[config.mk]
export PLATFORM = ihp-sg13g2
export DESIGN_NAME = stream_load_sequencer
export DESIGN_NICKNAME = d
export VERILOG_FILES = /design/src/rtl/stream_load_sequencer.sv
export SDC_FILE = /design/constraint.sdc
export NUM_CORES = 1
export LEC_CHECK = 0
export BUFFER_PORTS_ARGS = -buffer_cell sg13g2_buf_4
export CORE_MARGIN = 20
export CORE_UTILIZATION = 45
export DETAILED_ROUTE_END_ITERATION = 10
export GPL_ROUTABILITY_DRIVEN = 0
export PLACE_DENSITY = 0.7
export SETUP_SLACK_MARGIN = 0.5
export SYNTH_ARGS = -nofsm -noshare
export SYNTH_HDL_FRONTEND = slang
export SYNTH_SLANG_ARGS = --single-unit
[constraint.sdc]
create_clock -name clk -period 1.86 [get_ports clk]
set_clock_uncertainty 0.15 [all_clocks]
set_input_delay 0.279 -clock clk [delete_from_list [all_inputs] [get_ports clk]]
set_output_delay 0.279 -clock clk [all_outputs]
set_load 0.02 [all_outputs]
[src/rtl/stream_load_sequencer.sv]
// -----------------------------------------------------------------------------
// stream_load_sequencer
//
// Sequences the weight/feature stream source for one layer. The weight phase
// runs first, then the feature phase. The block drives the source's phase
// select and its one-cycle read kicks. It counts accepted beats on the shared
// stream against the totals latched at start, and it reports completion or a
// stalled stream.
//
// Ports
//   clk, rst          clock; synchronous active-high reset
//   start             begin a layer load (only honoured in IDLE)
//   clear_err         leave the error state
//   cfg_weight_num    weight beats for this layer (latched at start)
//   cfg_feature_num   feature beats for this layer (latched at start)
//   en                phase select to the source: 1 = weight, 0 = feature
//   dma_read_para     one-cycle weight-read kick
//   dma_read_feature  one-cycle feature-read kick
//   s_valid, s_ready  monitored stream handshake (beat = s_valid & s_ready)
//   busy              layer in progress (start accepted until DONE/ERR)
//   done              one-cycle pulse when both phases are complete
//   err               level; watchdog expired inside a stream phase
//   weight_cnt        weight beats accepted this layer
//   feature_cnt       feature beats accepted this layer
//
// Every output is a register. The kick and done pulses are registered from
// the current state. A start sampled in cycle t therefore enters W_KICK in
// t+1, and dma_read_para is high in t+2. The phase select en is registered
// from the next state. This makes en fall one cycle before the feature kick
// reaches the source.
// -----------------------------------------------------------------------------
module stream_load_sequencer #(
    parameter int WEIGHT_CNT_W   = 19,
    parameter int FEATURE_CNT_W  = 21,
    parameter int SWITCH_GAP     = 4,
    parameter int TIMEOUT_CYCLES = 65535,
    parameter int TO_W           = 16
) (
    input  logic                     clk,
    input  logic                     rst,
    input  logic                     start,
    input  logic                     clear_err,
    input  logic [WEIGHT_CNT_W-1:0]  cfg_weight_num,
    input  logic [FEATURE_CNT_W-1:0] cfg_feature_num,
    output logic                     en,
    output logic                     dma_read_para,
    output logic                     dma_read_feature,
    input  logic                     s_valid,
    input  logic                     s_ready,
    output logic                     busy,
    output logic                     done,
    output logic                     err,
    output logic [WEIGHT_CNT_W-1:0]  weight_cnt,
    output logic [FEATURE_CNT_W-1:0] feature_cnt
);

    // Gap counter runs 0 .. SWITCH_GAP-1 while in SWITCH.
    localparam int GAP_W = (SWITCH_GAP > 1) ? $clog2(SWITCH_GAP) : 1;
    localparam logic [GAP_W-1:0] GAP_LAST = GAP_W'(SWITCH_GAP - 1);

    // The watchdog fires when it has already counted TIMEOUT_CYCLES-1 idle
    // cycles and the current cycle is also idle.
    localparam bit              WD_EN   = (TIMEOUT_CYCLES != 0);
    localparam logic [TO_W-1:0] TO_LAST = (TIMEOUT_CYCLES > 0) ? TO_W'(TIMEOUT_CYCLES - 1) : '0;

    typedef enum logic [2:0] {
        S_IDLE,
        S_W_KICK,
        S_W_STREAM,
        S_SWITCH,
        S_F_KICK,
        S_F_STREAM,
        S_DONE,
        S_ERR
    } state_t;

    state_t r_state;
    state_t w_nxt;

    // Configuration latched at start; later cfg changes are not seen.
    logic [WEIGHT_CNT_W-1:0]  r_weight_num;
    logic [FEATURE_CNT_W-1:0] r_feature_num;

    logic [WEIGHT_CNT_W-1:0]  r_weight_cnt;
    logic [FEATURE_CNT_W-1:0] r_feature_cnt;
    logic [GAP_W-1:0]         r_gap;
    logic [TO_W-1:0]          r_wd;

    logic r_en;
    logic r_para;
    logic r_feat;
    logic r_busy;
    logic r_done;
    logic r_err;

    logic                     w_beat;
    logic                     w_in_stream;
    logic [WEIGHT_CNT_W-1:0]  w_weight_inc;
    logic [FEATURE_CNT_W-1:0] w_feature_inc;
    logic                     w_weight_last;
    logic                     w_feature_last;
    logic                     w_wd_expire;
    logic                     w_start_ok;

    logic w_en_nxt;
    logic w_para_nxt;
    logic w_feat_nxt;
    logic w_busy_nxt;
    logic w_done_nxt;
    logic w_err_nxt;

    assign w_beat        = s_valid & s_ready;
    assign w_in_stream   = (r_state == S_W_STREAM) || (r_state == S_F_STREAM);
    assign w_weight_inc  = r_weight_cnt + 1'b1;
    assign w_feature_inc = r_feature_cnt + 1'b1;

    // The current beat is the final one of its phase. The counter is always
    // below the latched total while streaming, so the increment cannot wrap.
    assign w_weight_last  = (w_weight_inc == r_weight_num);
    assign w_feature_last = (w_feature_inc == r_feature_num);

    assign w_wd_expire = WD_EN && w_in_stream && !w_beat && (r_wd == TO_LAST);
    assign w_start_ok  = (r_state == S_IDLE) && start;

    // ---------------------------------------------------------------------
    // Next-state and next-output decode
    // ---------------------------------------------------------------------
    always_comb begin
        w_nxt = r_state;

        case (r_state)
            S_IDLE: begin
                if (start) begin
                    if (cfg_weight_num != '0) begin
                        w_nxt = S_W_KICK;
                    end else if (cfg_feature_num != '0) begin
                        w_nxt = S_SWITCH;
                    end else begin
                        w_nxt = S_DONE;
                    end
                end
            end
            S_W_KICK: begin
                w_nxt = S_W_STREAM;
            end
            S_W_STREAM: begin
                if (w_beat && w_weight_last) begin
                    w_nxt = (r_feature_num == '0) ? S_DONE : S_SWITCH;
                end else if (w_wd_expire) begin
                    w_nxt = S_ERR;
                end
            end
            S_SWITCH: begin
                if (r_gap == GAP_LAST) begin
                    w_nxt = S_F_KICK;
                end
            end
            S_F_KICK: begin
                w_nxt = S_F_STREAM;
            end
            S_F_STREAM: begin
                if (w_beat && w_feature_last) begin
                    w_nxt = S_DONE;
                end else if (w_wd_expire) begin
                    w_nxt = S_ERR;
                end
            end
            S_DONE: begin
                w_nxt = S_IDLE;
            end
            S_ERR: begin
                if (clear_err) begin
                    w_nxt = S_IDLE;
                end
            end
            default: begin
                w_nxt = S_IDLE;
            end
        endcase

        // The source sees feature select from the first F_KICK cycle onward.
        w_en_nxt   = !((w_nxt == S_F_KICK) || (w_nxt == S_F_STREAM));
        w_para_nxt = (r_state == S_W_KICK);
        w_feat_nxt = (r_state == S_F_KICK);
        w_done_nxt = (r_state == S_DONE);
        w_err_nxt  = (w_nxt == S_ERR);

        // busy drops together with the done pulse or on entry to ERR.
        w_busy_nxt = r_busy;
        if (w_start_ok) begin
            w_busy_nxt = 1'b1;
        end else if ((r_state == S_DONE) || (w_nxt == S_ERR)) begin
            w_busy_nxt = 1'b0;
        end
    end

    // ---------------------------------------------------------------------
    // State, counters and registered outputs
    // ---------------------------------------------------------------------
    always_ff @(posedge clk) begin
        if (rst) begin
            r_state       <= S_IDLE;
            r_weight_cnt  <= '0;
            r_feature_cnt <= '0;
            r_gap         <= '0;
            r_wd          <= '0;
            r_en          <= 1'b1;
            r_para        <= 1'b0;
            r_feat        <= 1'b0;
            r_busy        <= 1'b0;
            r_done        <= 1'b0;
            r_err         <= 1'b0;
        end else begin
            r_state <= w_nxt;
            r_en    <= w_en_nxt;
            r_para  <= w_para_nxt;
            r_feat  <= w_feat_nxt;
            r_busy  <= w_busy_nxt;
            r_done  <= w_done_nxt;
            r_err   <= w_err_nxt;

            if (w_start_ok) begin
                r_weight_cnt  <= '0;
                r_feature_cnt <= '0;
            end else if ((r_state == S_W_STREAM) && w_beat) begin
                r_weight_cnt <= w_weight_inc;
            end else if ((r_state == S_F_STREAM) && w_beat) begin
                r_feature_cnt <= w_feature_inc;
            end

            r_gap <= (r_state == S_SWITCH) ? r_gap + 1'b1 : '0;

            // Idle-cycle count restarts on every beat and on any state change.
            if (!w_in_stream || w_beat || (w_nxt != r_state)) begin
                r_wd <= '0;
            end else begin
                r_wd <= r_wd + 1'b1;
            end
        end
    end

    // The latched totals only matter from start acceptance onward.
    always_ff @(posedge clk) begin
        if (w_start_ok) begin
            r_weight_num  <= cfg_weight_num;
            r_feature_num <= cfg_feature_num;
        end
    end

    assign en               = r_en;
    assign dma_read_para    = r_para;
    assign dma_read_feature = r_feat;
    assign busy             = r_busy;
    assign done             = r_done;
    assign err              = r_err;
    assign weight_cnt       = r_weight_cnt;
    assign feature_cnt      = r_feature_cnt;

endmodule
### Word-level counts from Yosys, hierarchy flattened

Index checks and enable logic that the tools add are counted.

| operators by class | value |
|---|---|
| $add $sub $neg | 4 |
| equal/unequal tests | 15 |
| bitwise operators | 3 |
| reductions and logical operators | 24 |
| mux-type cells | 12 |

Operators by type and width:

| cell | number |
|---|---|
| 2-to-1 mux 3 bit | 9 |
| one-hot mux 3 bit (8 select lines) | 1 |
| adder 21 x 1 -> 21 bit, second input constant | 1 |
| equality test 21 bit | 1 |
| equality test 3 bit, second input constant | 7 |
| logical NOT 21 bit | 1 |
| nonzero test 21 bit | 1 |
| adder 19 x 1 -> 19 bit, second input constant | 1 |
| equality test 19 bit | 1 |
| nonzero test 19 bit | 1 |
| adder 16 x 1 -> 16 bit, second input constant | 1 |
| equality test 16 bit, second input constant | 1 |
| logical AND 1 bit | 7 |
| equality test 3 x 2 -> 1 bit, second input constant | 2 |
| OR reduction 2 bit | 3 |
| logical OR 1 bit | 5 |
| equality test 3 x 1 -> 1 bit, second input constant | 1 |
| logical NOT 1 bit | 3 |
| logical NOT 3 bit | 1 |
| != test 3 bit | 1 |
| adder 2 x 1 -> 2 bit, second input constant | 1 |
| equality test 2 bit, second input constant | 1 |
| 2-to-1 mux 1 bit | 2 |
| inverter 1 bit | 2 |
| other kinds (3) | 3 |

| word-level totals | value |
|---|---|
| register bits | 107 |
| input bits | 46 |
| output and inout port bits | 46 |
| word-level logic and storage cells | 71 |

### Logic depth before layout (Yosys ltp)

Gate-level depths: netlist (run 1).

| logic depth | value |
|---|---|
| depth after elaboration | 11 |
| gate-level depth with buffers | 12 |
| gate-level depth less buffers | 8 |

### Worst setup path after synthesis (run 1)

No wires, ideal clock.

| path | value |
|---|---|
| path type | reg-to-reg |
| start | reg r_feature_cnt[2], in the netlist feature_cnt[2] |
| end | reg r_wd[10] |
| setup time | 0.128 ns |
| clock period less this slack | 2.098 ns |
| stages on the path, launching flop included | 12 |
| buffers on the path | 3 |
| data arrival time | 1.820 ns |
| setup slack | -0.238 ns |
| required time | 1.582 ns |
| cell sequence | dfrbpq_1 buf_8 nand4_1 buf_4 nor4_2 nand2_2 xnor2_1 nor4_2 nand4_1 a21oi_2 buf_8 nor4_1 |

| on the way | value |
|---|---|
| word-level cells in the longest chain between the ends | 8 |

RTL lines:

| item | line | RTL |
|---|---|---|
| start, declared | 85 | `logic [FEATURE_CNT_W-1:0] r_feature_cnt;` |
| start signal, assigned | 228 | `r_feature_cnt <= w_feature_inc;` |
| adder 21 x 1 -> 21 bit | 115 | `assign w_feature_inc = r_feature_cnt + 1'b1;` |
| equality test 21 bit | 120 | `assign w_feature_last = (w_feature_inc == r_feature_num);` |
| logical AND 1 bit | 162 | `if (w_beat && w_feature_last) begin` |
| 2-to-1 mux 3 bit | 162 |  |
| one-hot mux 3 bit (8 select lines) | 131 | `case (r_state)` |
| != test 3 bit | 234 | `if (!w_in_stream \|\| w_beat \|\| (w_nxt != r_state)) begin` |
| logical OR 1 bit | 234 |  |
| OR reduction 2 bit (no line) | n/a |  |
| end signal, assigned | 237 | `r_wd <= r_wd + 1'b1;` |
| end, declared | 87 | `logic [TO_W-1:0] r_wd;` |

Every way passes these cells.
A chain may end at the register's enable or synchronous reset.

### Worst setup path after layout (run 1)

| path | value |
|---|---|
| start | reg r_weight_cnt[0], in the netlist weight_cnt[0] |
| end | reg r_err, in the netlist err |

| on the way | value |
|---|---|
| word-level cells in the longest chain between the ends | 6 |

RTL lines:

| item | line | RTL |
|---|---|---|
| start, declared | 84 | `logic [WEIGHT_CNT_W-1:0] r_weight_cnt;` |
| start signal, assigned | 226 | `r_weight_cnt <= w_weight_inc;` |
| adder 19 x 1 -> 19 bit | 114 | `assign w_weight_inc = r_weight_cnt + 1'b1;` |
| equality test 19 bit | 119 | `assign w_weight_last = (w_weight_inc == r_weight_num);` |
| logical AND 1 bit | 147 | `if (w_beat && w_weight_last) begin` |
| 2-to-1 mux 3 bit | 147 |  |
| one-hot mux 3 bit (8 select lines) | 131 |  |
| equality test 3 bit | 186 | `w_err_nxt = (w_nxt == S_ERR);` |
| end signal, assigned | 220 | `r_err <= w_err_nxt;` |
| end, declared | 94 | `logic r_err;` |

Every way passes these cells.

==> results of run 1 <==
cells in the mapped netlist, drive strengths merged (7+ instances only):
library cell	n
and4	7
nand3	27
inv	16
nand2b	11
and2	14
nand4	26
nor3	17
nor2	66
nor4	43
a21o	8
dfrbpq	107
xor2	49
o21ai	16
nand2	47
nor2b	17
a21oi	18
buf	50
xnor2	49
mux2	44
and3	9
or2	9
worst max-delay path: stages, from the launching register on:
cell      delay (ns)
dfrbpq_2        0.19
nand4_1         0.17
buf_4           0.14
buf_8           0.08
o21ai_1         0.10
nand3b_1        0.13
a22oi_1         0.12
nand4_1         0.13
or4_1           0.26
buf_2           0.11
a21oi_2         0.09
and3_1          0.15
sequential cells by signal (all words and copies together) (netlist names):
name and count:
busy 1, r_weight_num 19, r_wd 16, r_state 3
weight_cnt 19, dma_read_para 1, err 1, r_gap 2
feature_cnt 21, en 1, r_feature_num 21, done 1
dma_read_feature 1
stage by stage:
| step | area [um2] | TNS [ns] |
|---|---|---|
| final | 16000 | -0.7482 |
| after global routing | 16000 | -2.423 |
| after CTS | 15330 | -0.2647 |
| after detailed placement | 13860 | -0.6398 |
| after global placement | 13860 | -0.2122 |
| after floorplan | 12380 | -1.624 |
cells by family after synthesis:
family                    count (synthesis)  synth area share, %
AOI/OAI and AO/OA                        53                4.883
xor gates and xnor gates                 98                12.43
buffers and inverters                    66                5.202
DFF                                     107                45.82
muxes                                    44                6.979
other                                     1              0.06344
and+or+nand+nor                         302                24.62
layer usage:
| layer | vias up | wire, um | global-route usage [%] |
|---|---|---|---|
| Metal5 | - | 14 | 0 |
| Metal4 | 4 | 901 | 0.2701 |
| Metal3 | 165 | 10350 | 12.76 |
| Metal2 | 2504 | 13510 | 20.58 |
| Metal1 | 2964 | - | - |
report_power, final:
part	internal [uW]	total [uW]	switching, uW
registers	3310	3410	106
clock network	1360	2050	697
logic	356	635	279
worst paths after layout:
check	end	cells past startpoint
setup / recovery	err$_SDFF_PP0_	11
hold / removal	r_feature_num[14]$_DFFE_PP_	2
setup reg to reg	err$_SDFF_PP0_	11
hold reg to reg	r_gap[0]$_SDFF_PP0_	1
repair_timing:
| item | CTS | global route |
|---|---|---|
| resized for setup | 53 | 64 |
| pin swaps | 30 | 37 |
| endpoints found under the setup margin | 93 | 96 |
| hold buffers | 7 | 10 |
| hold endpoints to repair | 7 | 10 |
| setup buffers | 23 | 21 |
layout make-up:
class	count	area (um2)	share of cell area (%)
repair buffers	247	3045	19.03
multi-input cells	497	5958	37.24
tie cells	107	776.6	4.854
inverters	16	87.09	0.5443
flip-flops and latches	107	5284	33.02
clock inverters	5	27.22	0.1701
clock buffers	27	821.9	5.137
==> impl_metrics.toml, run 1 <==
[grt]
gr-total-overflow = 0
track_usage_pct = 8.177
grt_pass1_vias = 5741
grt_pass1_wl_mm = 37.53
grt_start_max_net_pins = 17
antenna_found_initial = 0

[power_and_ir_drop]
power.total_uw = 6102
powerDensity_nw_per_um2 = 381.4
p_leak_uw = 0.6582
ir_drop_mv = 7.959

[floorplanning]
num_io_pins = 92
fp-row-count = 41
core_um2 = 24620
nWellTaps = 0
die_x_um = 199.4
fp.dieH_um = 199.4
die_area_um2 = 39780
start_util_pct = 46.46

[sta]
drv_fanout = 1
finalHoldWorstSlack_ns = 0.02385
fin_ws_ns = -0.06026
min_period_ns = 1.920
finalSetupViolations = 19
maxSlewHeadroom_pct = 89.96
worstMarginPinSlew_ns = 0.2517
drv_slew = 0
rsz0062_at_grt = "true"
max_freq_mhz = 520.8
min_period_over_period_pct = 103.2
hold_violations = 0

[critical_path]
worstSetupStartpointType = "flop"
worstPathRequired_ns = 1.90
worstSetupEndpointType = "flop"
crit_start = "weight_cnt[0]$_SDFFE_PP0P_"
worst-r2r-setup-slack_ns = -0.06
crit_fanout = 5
r2r-start = "weight_cnt[0]$_SDFFE_PP0P_"
worstSetupPathType = "reg -> reg"
arrival_ns = 1.96

[run]
cap_violations = 0

[synth]
synth_top_area_share_pct = 45.82
synth_largest_area_cell = "dfrbpq_1"
yosysWarnings = 1
avgSynthCellArea_um2 = 17.05
ys_ff_latch = 107
syn_area_um2 = 11440
synth_flop_cell = "dfrbpq_1"
synthTopCellsByArea = "dfrbpq_1 46%, mux2_1 7.0%, xnor2_1 6.2%, xor2_1 6.2%, nor2_1 4.2%"
synth_cell_types = 33
synth_cells = 671
yosysSeqAreaShare_pct = 45.82

[drt]
drt-pass1-iter-count = 4
post_drt_wl_per_cell_um = 24.63
routed_wl_mm = 24.78
final_antenna_net_count = 0
drt-initial-drc-count = 208
drcViolationCount = 0
num_vias = 5637
avgViaCountPerCell = 5.603

[outcome]
status = "finished with violations"
violations = "max-fanout violations, negative setup slack"

[place]
dp_hpwl_mm = 18.95
post-place-ws_ns = -0.05824
place_inst = 913
port-buffer-count = 91

[finish]
n_antenna_cell = 0
final_util_pct = 64.98
drive_above_1_share_pct = 25.25
fill_cells = 1189
syn2layout_area_growth_pct = 39.86
mostFrequentLayoutCell = "tiehi"
finalNetCount = 1039
instances_no_fill = 1006
final_cell_mix = "107 x tiehi, 102 x buf_4, 89 x buf_1, 84 x dfrbpq_1, 60 x nor2_1"

[min_path]
hp-start = "cfg_feature_num[14]"
hold_class = "in -> reg"

[cts]
clock_sinks = 107
root_buffer = "buf_8"
cts_buffers = 17
clk_latency_ns = 0.31
cts_buffer_depth = 2
cts_tree = "built"
path_clk_slew_ns = 0.03
h-tree-depth = 4
Power figures use the tool's default switching activity.
==> run 2: changes to the inputs <==
--- a/config.mk
+++ b/config.mk
@@ -8,10 +8,13 @@
 export BUFFER_PORTS_ARGS = -buffer_cell sg13g2_buf_4
 export CORE_MARGIN = 20
 export CORE_UTILIZATION = 45
+export CTS_CLUSTER_DIAMETER = 200
 export DETAILED_ROUTE_END_ITERATION = 10
 export GPL_ROUTABILITY_DRIVEN = 0
 export PLACE_DENSITY = 0.7
 export SETUP_SLACK_MARGIN = 0.5
+export SKIP_CTS_REPAIR_TIMING = 1
+export SLEW_MARGIN = 20
 export SYNTH_ARGS = -nofsm -noshare
 export SYNTH_HDL_FRONTEND = slang
 export SYNTH_SLANG_ARGS = --single-unit
==> impl_metrics.toml, run 2 (synthesis gave the netlist of run 1 again) <==
[outcome]
status = "finished with violations"
violations = "negative hold slack, max-fanout violations, negative setup slack"

[place]
place_inst = 913
post-place-ws_ns = -0.05824
port-buffer-count = 91
dp_hpwl_mm = 18.95

[finish]
multi_input_area_um2 = 5928
n_antenna_cell = 0
mostFrequentLayoutCell = "tiehi"
fill_cells = 1215
syn2layout_area_growth_pct = 37.78
seq_area_um2 = 5282
instances_no_fill = 989
final_cell_mix = "107 x tiehi, 100 x buf_4, 87 x buf_1, 85 x dfrbpq_1, 60 x nor2_1"
finalNetCount = 1022
drive_above_1_share_pct = 23.66

[grt]
gr-total-overflow = 0
grt_pass1_wl_mm = 36.34
track_usage_pct = 7.933
grt_start_max_net_pins = 17
grt_pass1_vias = 5591
antenna_found_initial = 0

[critical_path]
worstSetupStartpointType = "flop"
worstSetupPathType = "reg -> reg"
r2r-start = "weight_cnt[2]$_SDFFE_PP0P_"
max_stage_delay_ns = 0.23
path_cells = "nand4_1, buf_4, nor4_2, buf_1, and3_1, a21o_1, nand2_1, or4_1, buf_2, a21oi_2, and3_1"
cp_slowest_cell = "nor4_2"
worst_r2r_endpoint = "err$_SDFF_PP0_"
cpMostUsedCell = "and3_1"
crit_fanout = 5
worstPathRequired_ns = 1.90
arrival_ns = 2.02
r2r_cells = 11
worstSetupEndpointType = "flop"
worst-r2r-setup-slack_ns = -0.12

[sta]
drv_slew = 0
fin_ws_ns = -0.1207
min_period_ns = 1.981
tns_ns = -1.585
min_period_over_period_pct = 106.5
hold_violations = 1
maxSlewHeadroom_pct = 89.70
max_freq_mhz = 504.9
finalSetupViolations = 20
finalHoldWorstSlack_ns = -0.001390
worstMarginPinSlew_ns = 0.2582
rsz0062_at_grt = "true"
drv_fanout = 1

[drt]
avgViaCountPerCell = 5.648
metal3_wirelength_mm = 10.29
routed_wl_mm = 24.40
post_drt_wl_per_cell_um = 24.67
drt-pass1-iter-count = 5
final_antenna_net_count = 0
wl_metal4_um = 922
drt-initial-drc-count = 235
num_vias = 5586
drcViolationCount = 0
wl_metal2_mm = 13.15

[power_and_ir_drop]
p_leak_uw = 0.6650
seqPwrFrac_pct = 56.0
p_switching_uw = 1076
clkPwrFrac_pct = 33.6
powerDensity_nw_per_um2 = 386.6
ir_drop_mv = 10.03
swShare_pct = 17.66
p_comb_share_pct = 10.3
p_int_uw = 5017

[floorplanning]
die_x_um = 199.4
fp.dieH_um = 199.4
fp-row-count = 41
die_area_um2 = 39780
nWellTaps = 0
start_util_pct = 46.46
core_um2 = 24620
num_io_pins = 92

[cts]
cts_tree = "built"
cts_buffers = 17
root_buffer = "buf_8"
cts_buffer_depth = 2
h-tree-depth = 4
clk_latency_ns = 0.31
path_clk_slew_ns = 0.03
clock_sinks = 107

[min_path]
hold_end = "r_weight_num[5]$_DFFE_PP_"
min_path_cells = 3
hp-start = "cfg_weight_num[5]"
hold_class = "in -> reg"

[run]
cap_violations = 0
## run 2: cell count changes in the layout (fill, tap and decap cells not counted), moves of 2 or more
cell           previous run  this run
buf_1                    89        87
buf_16                   17        19
buf_2                    32        26
buf_4                   102       100
buf_8                    17        10
dlygate4sd3_1            17        15
nand2_1                  29        34
nand2_2                  18        13
## run 2: power groups by stage
stage          combinational [uW]  sequential [uW]  clock, uW
6_report                      631             3410       2050
5_1_grt                       687             3430       2170
4_1_cts                       562             3410       2090
3_5_place_dp                  557             3440          0
3_3_place_gp                  546             3440          0
2_1_floorplan                 411             3390          0
## run 2: worst max-delay path by stage
stage | from | to | slack, ns | depth (start not counted)
after global routing | weight_cnt[2]$_SDFFE_PP0P_ | err$_SDFF_PP0_ | -0.20 | 10
after global placement | feature_cnt[3]$_SDFFE_PP0P_ | busy$_SDFFE_PP0P_ | -0.05 | 10
final | weight_cnt[2]$_SDFFE_PP0P_ | err$_SDFF_PP0_ | -0.12 | 11
after detailed placement | feature_cnt[3]$_SDFFE_PP0P_ | busy$_SDFFE_PP0P_ | -0.06 | 10
after floorplan | feature_cnt[7]$_SDFFE_PP0P_ | r_wd[10]$_SDFF_PP0_ | -0.14 | 11
after CTS | feature_cnt[3]$_SDFFE_PP0P_ | busy$_SDFFE_PP0P_ | -0.09 | 10
## run 2: final cells by class
cell class / count / area share [%]
clock buffers: 27 / 5.215
clock inverters: 5 / 0.1727
inverters: 16 / 0.5525
repair buffers: 230 / 18.02
tie cells: 107 / 4.927
multi-input cells: 497 / 37.61
flip-flops and latches: 107 / 33.51
## run 2: stage by stage
step           area [um2]  power, uW  util, %
6_report            15760       6094    64.01
5_1_grt             15760       6286    64.01
4_1_cts             14710       6061    59.75
3_5_place_dp        13860       3999    56.30
3_3_place_gp        13860       3981    56.30
2_1_floorplan       12380       3805        -
## run 2: critical path: cells and delay by family, from the launching register on
| kind | cells | cell delay (ns) |
|---|---|---|
| buffers and inverters | 3 | 0.37 |
| AO/OA/AOI/OAI | 2 | 0.23 |
| flip-flops | 1 | 0.20 |
| AND/OR/NAND/NOR | 6 | 0.94 |
## run 2: routing by layer
| metal | GRT usage, % | part of all wire, % | up-vias |
|---|---|---|---|
| Metal2 | 19.59 | 54 | 2475 |
| Metal5 | 0 | 0.16 | - |
| Metal1 | - | - | 2931 |
| Metal4 | 0.2701 | 3.8 | 4 |
| Metal3 | 12.66 | 42 | 176 |
==> run 3: changes to the inputs <==
--- a/config.mk
+++ b/config.mk
@@ -6,7 +6,6 @@
 export NUM_CORES = 1
 export LEC_CHECK = 0
 export BUFFER_PORTS_ARGS = -buffer_cell sg13g2_buf_4
-export CORE_MARGIN = 20
 export CORE_UTILIZATION = 45
 export CTS_CLUSTER_DIAMETER = 200
 export DETAILED_ROUTE_END_ITERATION = 10
==> impl_metrics.toml, run 3 (synthesis gave the netlist of run 1 again) <==
[drt]
routed_wl_mm = 24.96
num_vias = 5634
drt-pass1-iter-count = 5
post_drt_wl_per_cell_um = 25.08
drt-initial-drc-count = 343
drcViolationCount = 0
final_antenna_net_count = 0
avgViaCountPerCell = 5.662

[power_and_ir_drop]
powerDensity_nw_per_um2 = 389.0
power.total_uw = 6145
ir_drop_mv = 13.05
p_leak_uw = 0.6679

[floorplanning]
fp.dieH_um = 194.4
fp-row-count = 41
nWellTaps = 0
start_util_pct = 46.46
num_io_pins = 92
die_area_um2 = 37810
die_x_um = 194.4
core_um2 = 24620

[sta]
worstMarginPinSlew_ns = 0.2973
rsz0062_at_grt = "true"
min_period_ns = 1.939
maxSlewHeadroom_pct = 88.14
min_period_over_period_pct = 104.2
finalSetupViolations = 18
drv_slew = 0
fin_ws_ns = -0.07865
hold_violations = 0
max_freq_mhz = 515.8
drv_fanout = 1

[cts]
cts_buffer_depth = 2
path_clk_slew_ns = 0.03
cts_tree = "built"
clock_sinks = 107
clk_latency_ns = 0.30
cts_buffers = 17
h-tree-depth = 4
root_buffer = "buf_8"

[place]
post-place-ws_ns = -0.1445
port-buffer-count = 91
dp_hpwl_mm = 18.99

[critical_path]
worstSetupStartpointType = "flop"
worstSetupEndpointType = "flop"
crit_family = "simple AND/OR/NAND/NOR gates"
cp_slowest_cell = "or4_1"
worstPathRequired_ns = 1.88
path_cells = "nand4_1, buf_4, nor4_2, buf_2, nand3_1, a221oi_1, nand2_1, or4_1, buf_2, a21oi_2, and3_1"
worst-r2r-setup-slack_ns = -0.08
crit_fanout = 6
path_buf_inv = 3
arrival_ns = 1.96
max_stage_delay_ns = 0.24
cpMostUsedCell = "buf_2"
worstSetupPathType = "reg -> reg"

[grt]
grt.busiest_layer = "Metal2"
gr-total-overflow = 0
grt_pass1_vias = 5483
grt_pass1_wl_mm = 36.63
gr-usage-metal2_pct = 21.34
antenna_found_initial = 0
metal4_usage_pct = 0.02324
track_usage_pct = 8.315
grt_start_max_net_pins = 17
grtUsagemetal3_pct = 12.84

[finish]
finalNetCount = 1028
mostFrequentLayoutCell = "tiehi"
drive_above_1_share_pct = 22.91
final_cell_mix = "107 x tiehi, 99 x buf_4, 86 x buf_1, 85 x dfrbpq_1, 61 x nor2_1"
syn2layout_area_growth_pct = 38.08
n_antenna_cell = 0
final_util_pct = 64.15

[outcome]
status = "finished with violations"
violations = "max-fanout violations, negative setup slack"

[min_path]
hold_class = "in -> reg"

[run]
cap_violations = 0
## run 3: cell types whose count changed in the layout (fill, tap and decap cells not counted), sizes merged
cell and delta:
buf +4, dlygate4sd3 +2
## run 3: path summary, 6_finish.rpt
kind,from,end,depth (start not counted)
min reg2reg,r_gap[0]$_SDFF_PP0_,r_gap[0]$_SDFF_PP0_,1
min,cfg_weight_num[6],r_weight_num[6]$_DFFE_PP_,2
max,weight_cnt[3]$_SDFFE_PP0P_,err$_SDFF_PP0_,11
max reg2reg,weight_cnt[3]$_SDFFE_PP0P_,err$_SDFF_PP0_,11
## run 3: per-layer routing
| layer | vias to the layer above | share of wire [%] | routed length, um |
|---|---|---|---|
| Metal1 | 2943 | - | - |
| Metal4 | 2 | 4.0 | 988 |
| Metal3 | 165 | 41 | 10180 |
| Metal2 | 2524 | 55 | 13780 |
| Metal5 | - | 0.0080 | 2 |
## run 3: final cells by class
cell class	count	area, um2
clock buffers	27	821.9
clock inverters	5	27.22
fillers	1206	8827
inverters	16	87.09
multi-input cells	497	5824
flip-flops and latches	107	5282
tie cells	107	776.6
repair buffers	236	2977
## run 3: report_power, final
group	internal (uW)	total [uW]	switching, uW
logic	384	675	291
registers	3310	3420	110
clock network	1360	2050	696
total	5050	6140	1100
## run 3: metrics by stage
step                      setup TNS, ns  instance area [um2]  hold slack [ns]  cells
after floorplan                  -1.624                12380           0.1174    777
after global placement           -1.143                13810           0.1365    908
after detailed placement         -1.773                13810           0.1448    908
after CTS                        -1.261                14660         -0.03106    940
after global routing             -2.687                15800         0.001133    995
final                           -0.6765                15800          0.02423    995
## run 3: worst reg2reg max path, stage delays in order (launching register included)
cell and delay, ns:
dfrbpq_2 0.19, nand4_1 0.11, buf_4 0.11, nor4_2 0.13, buf_2 0.15, nand3_1 0.10, a221oi_1 0.21, nand2_1 0.08
or4_1 0.24, buf_2 0.10, a21oi_2 0.09, and3_1 0.15
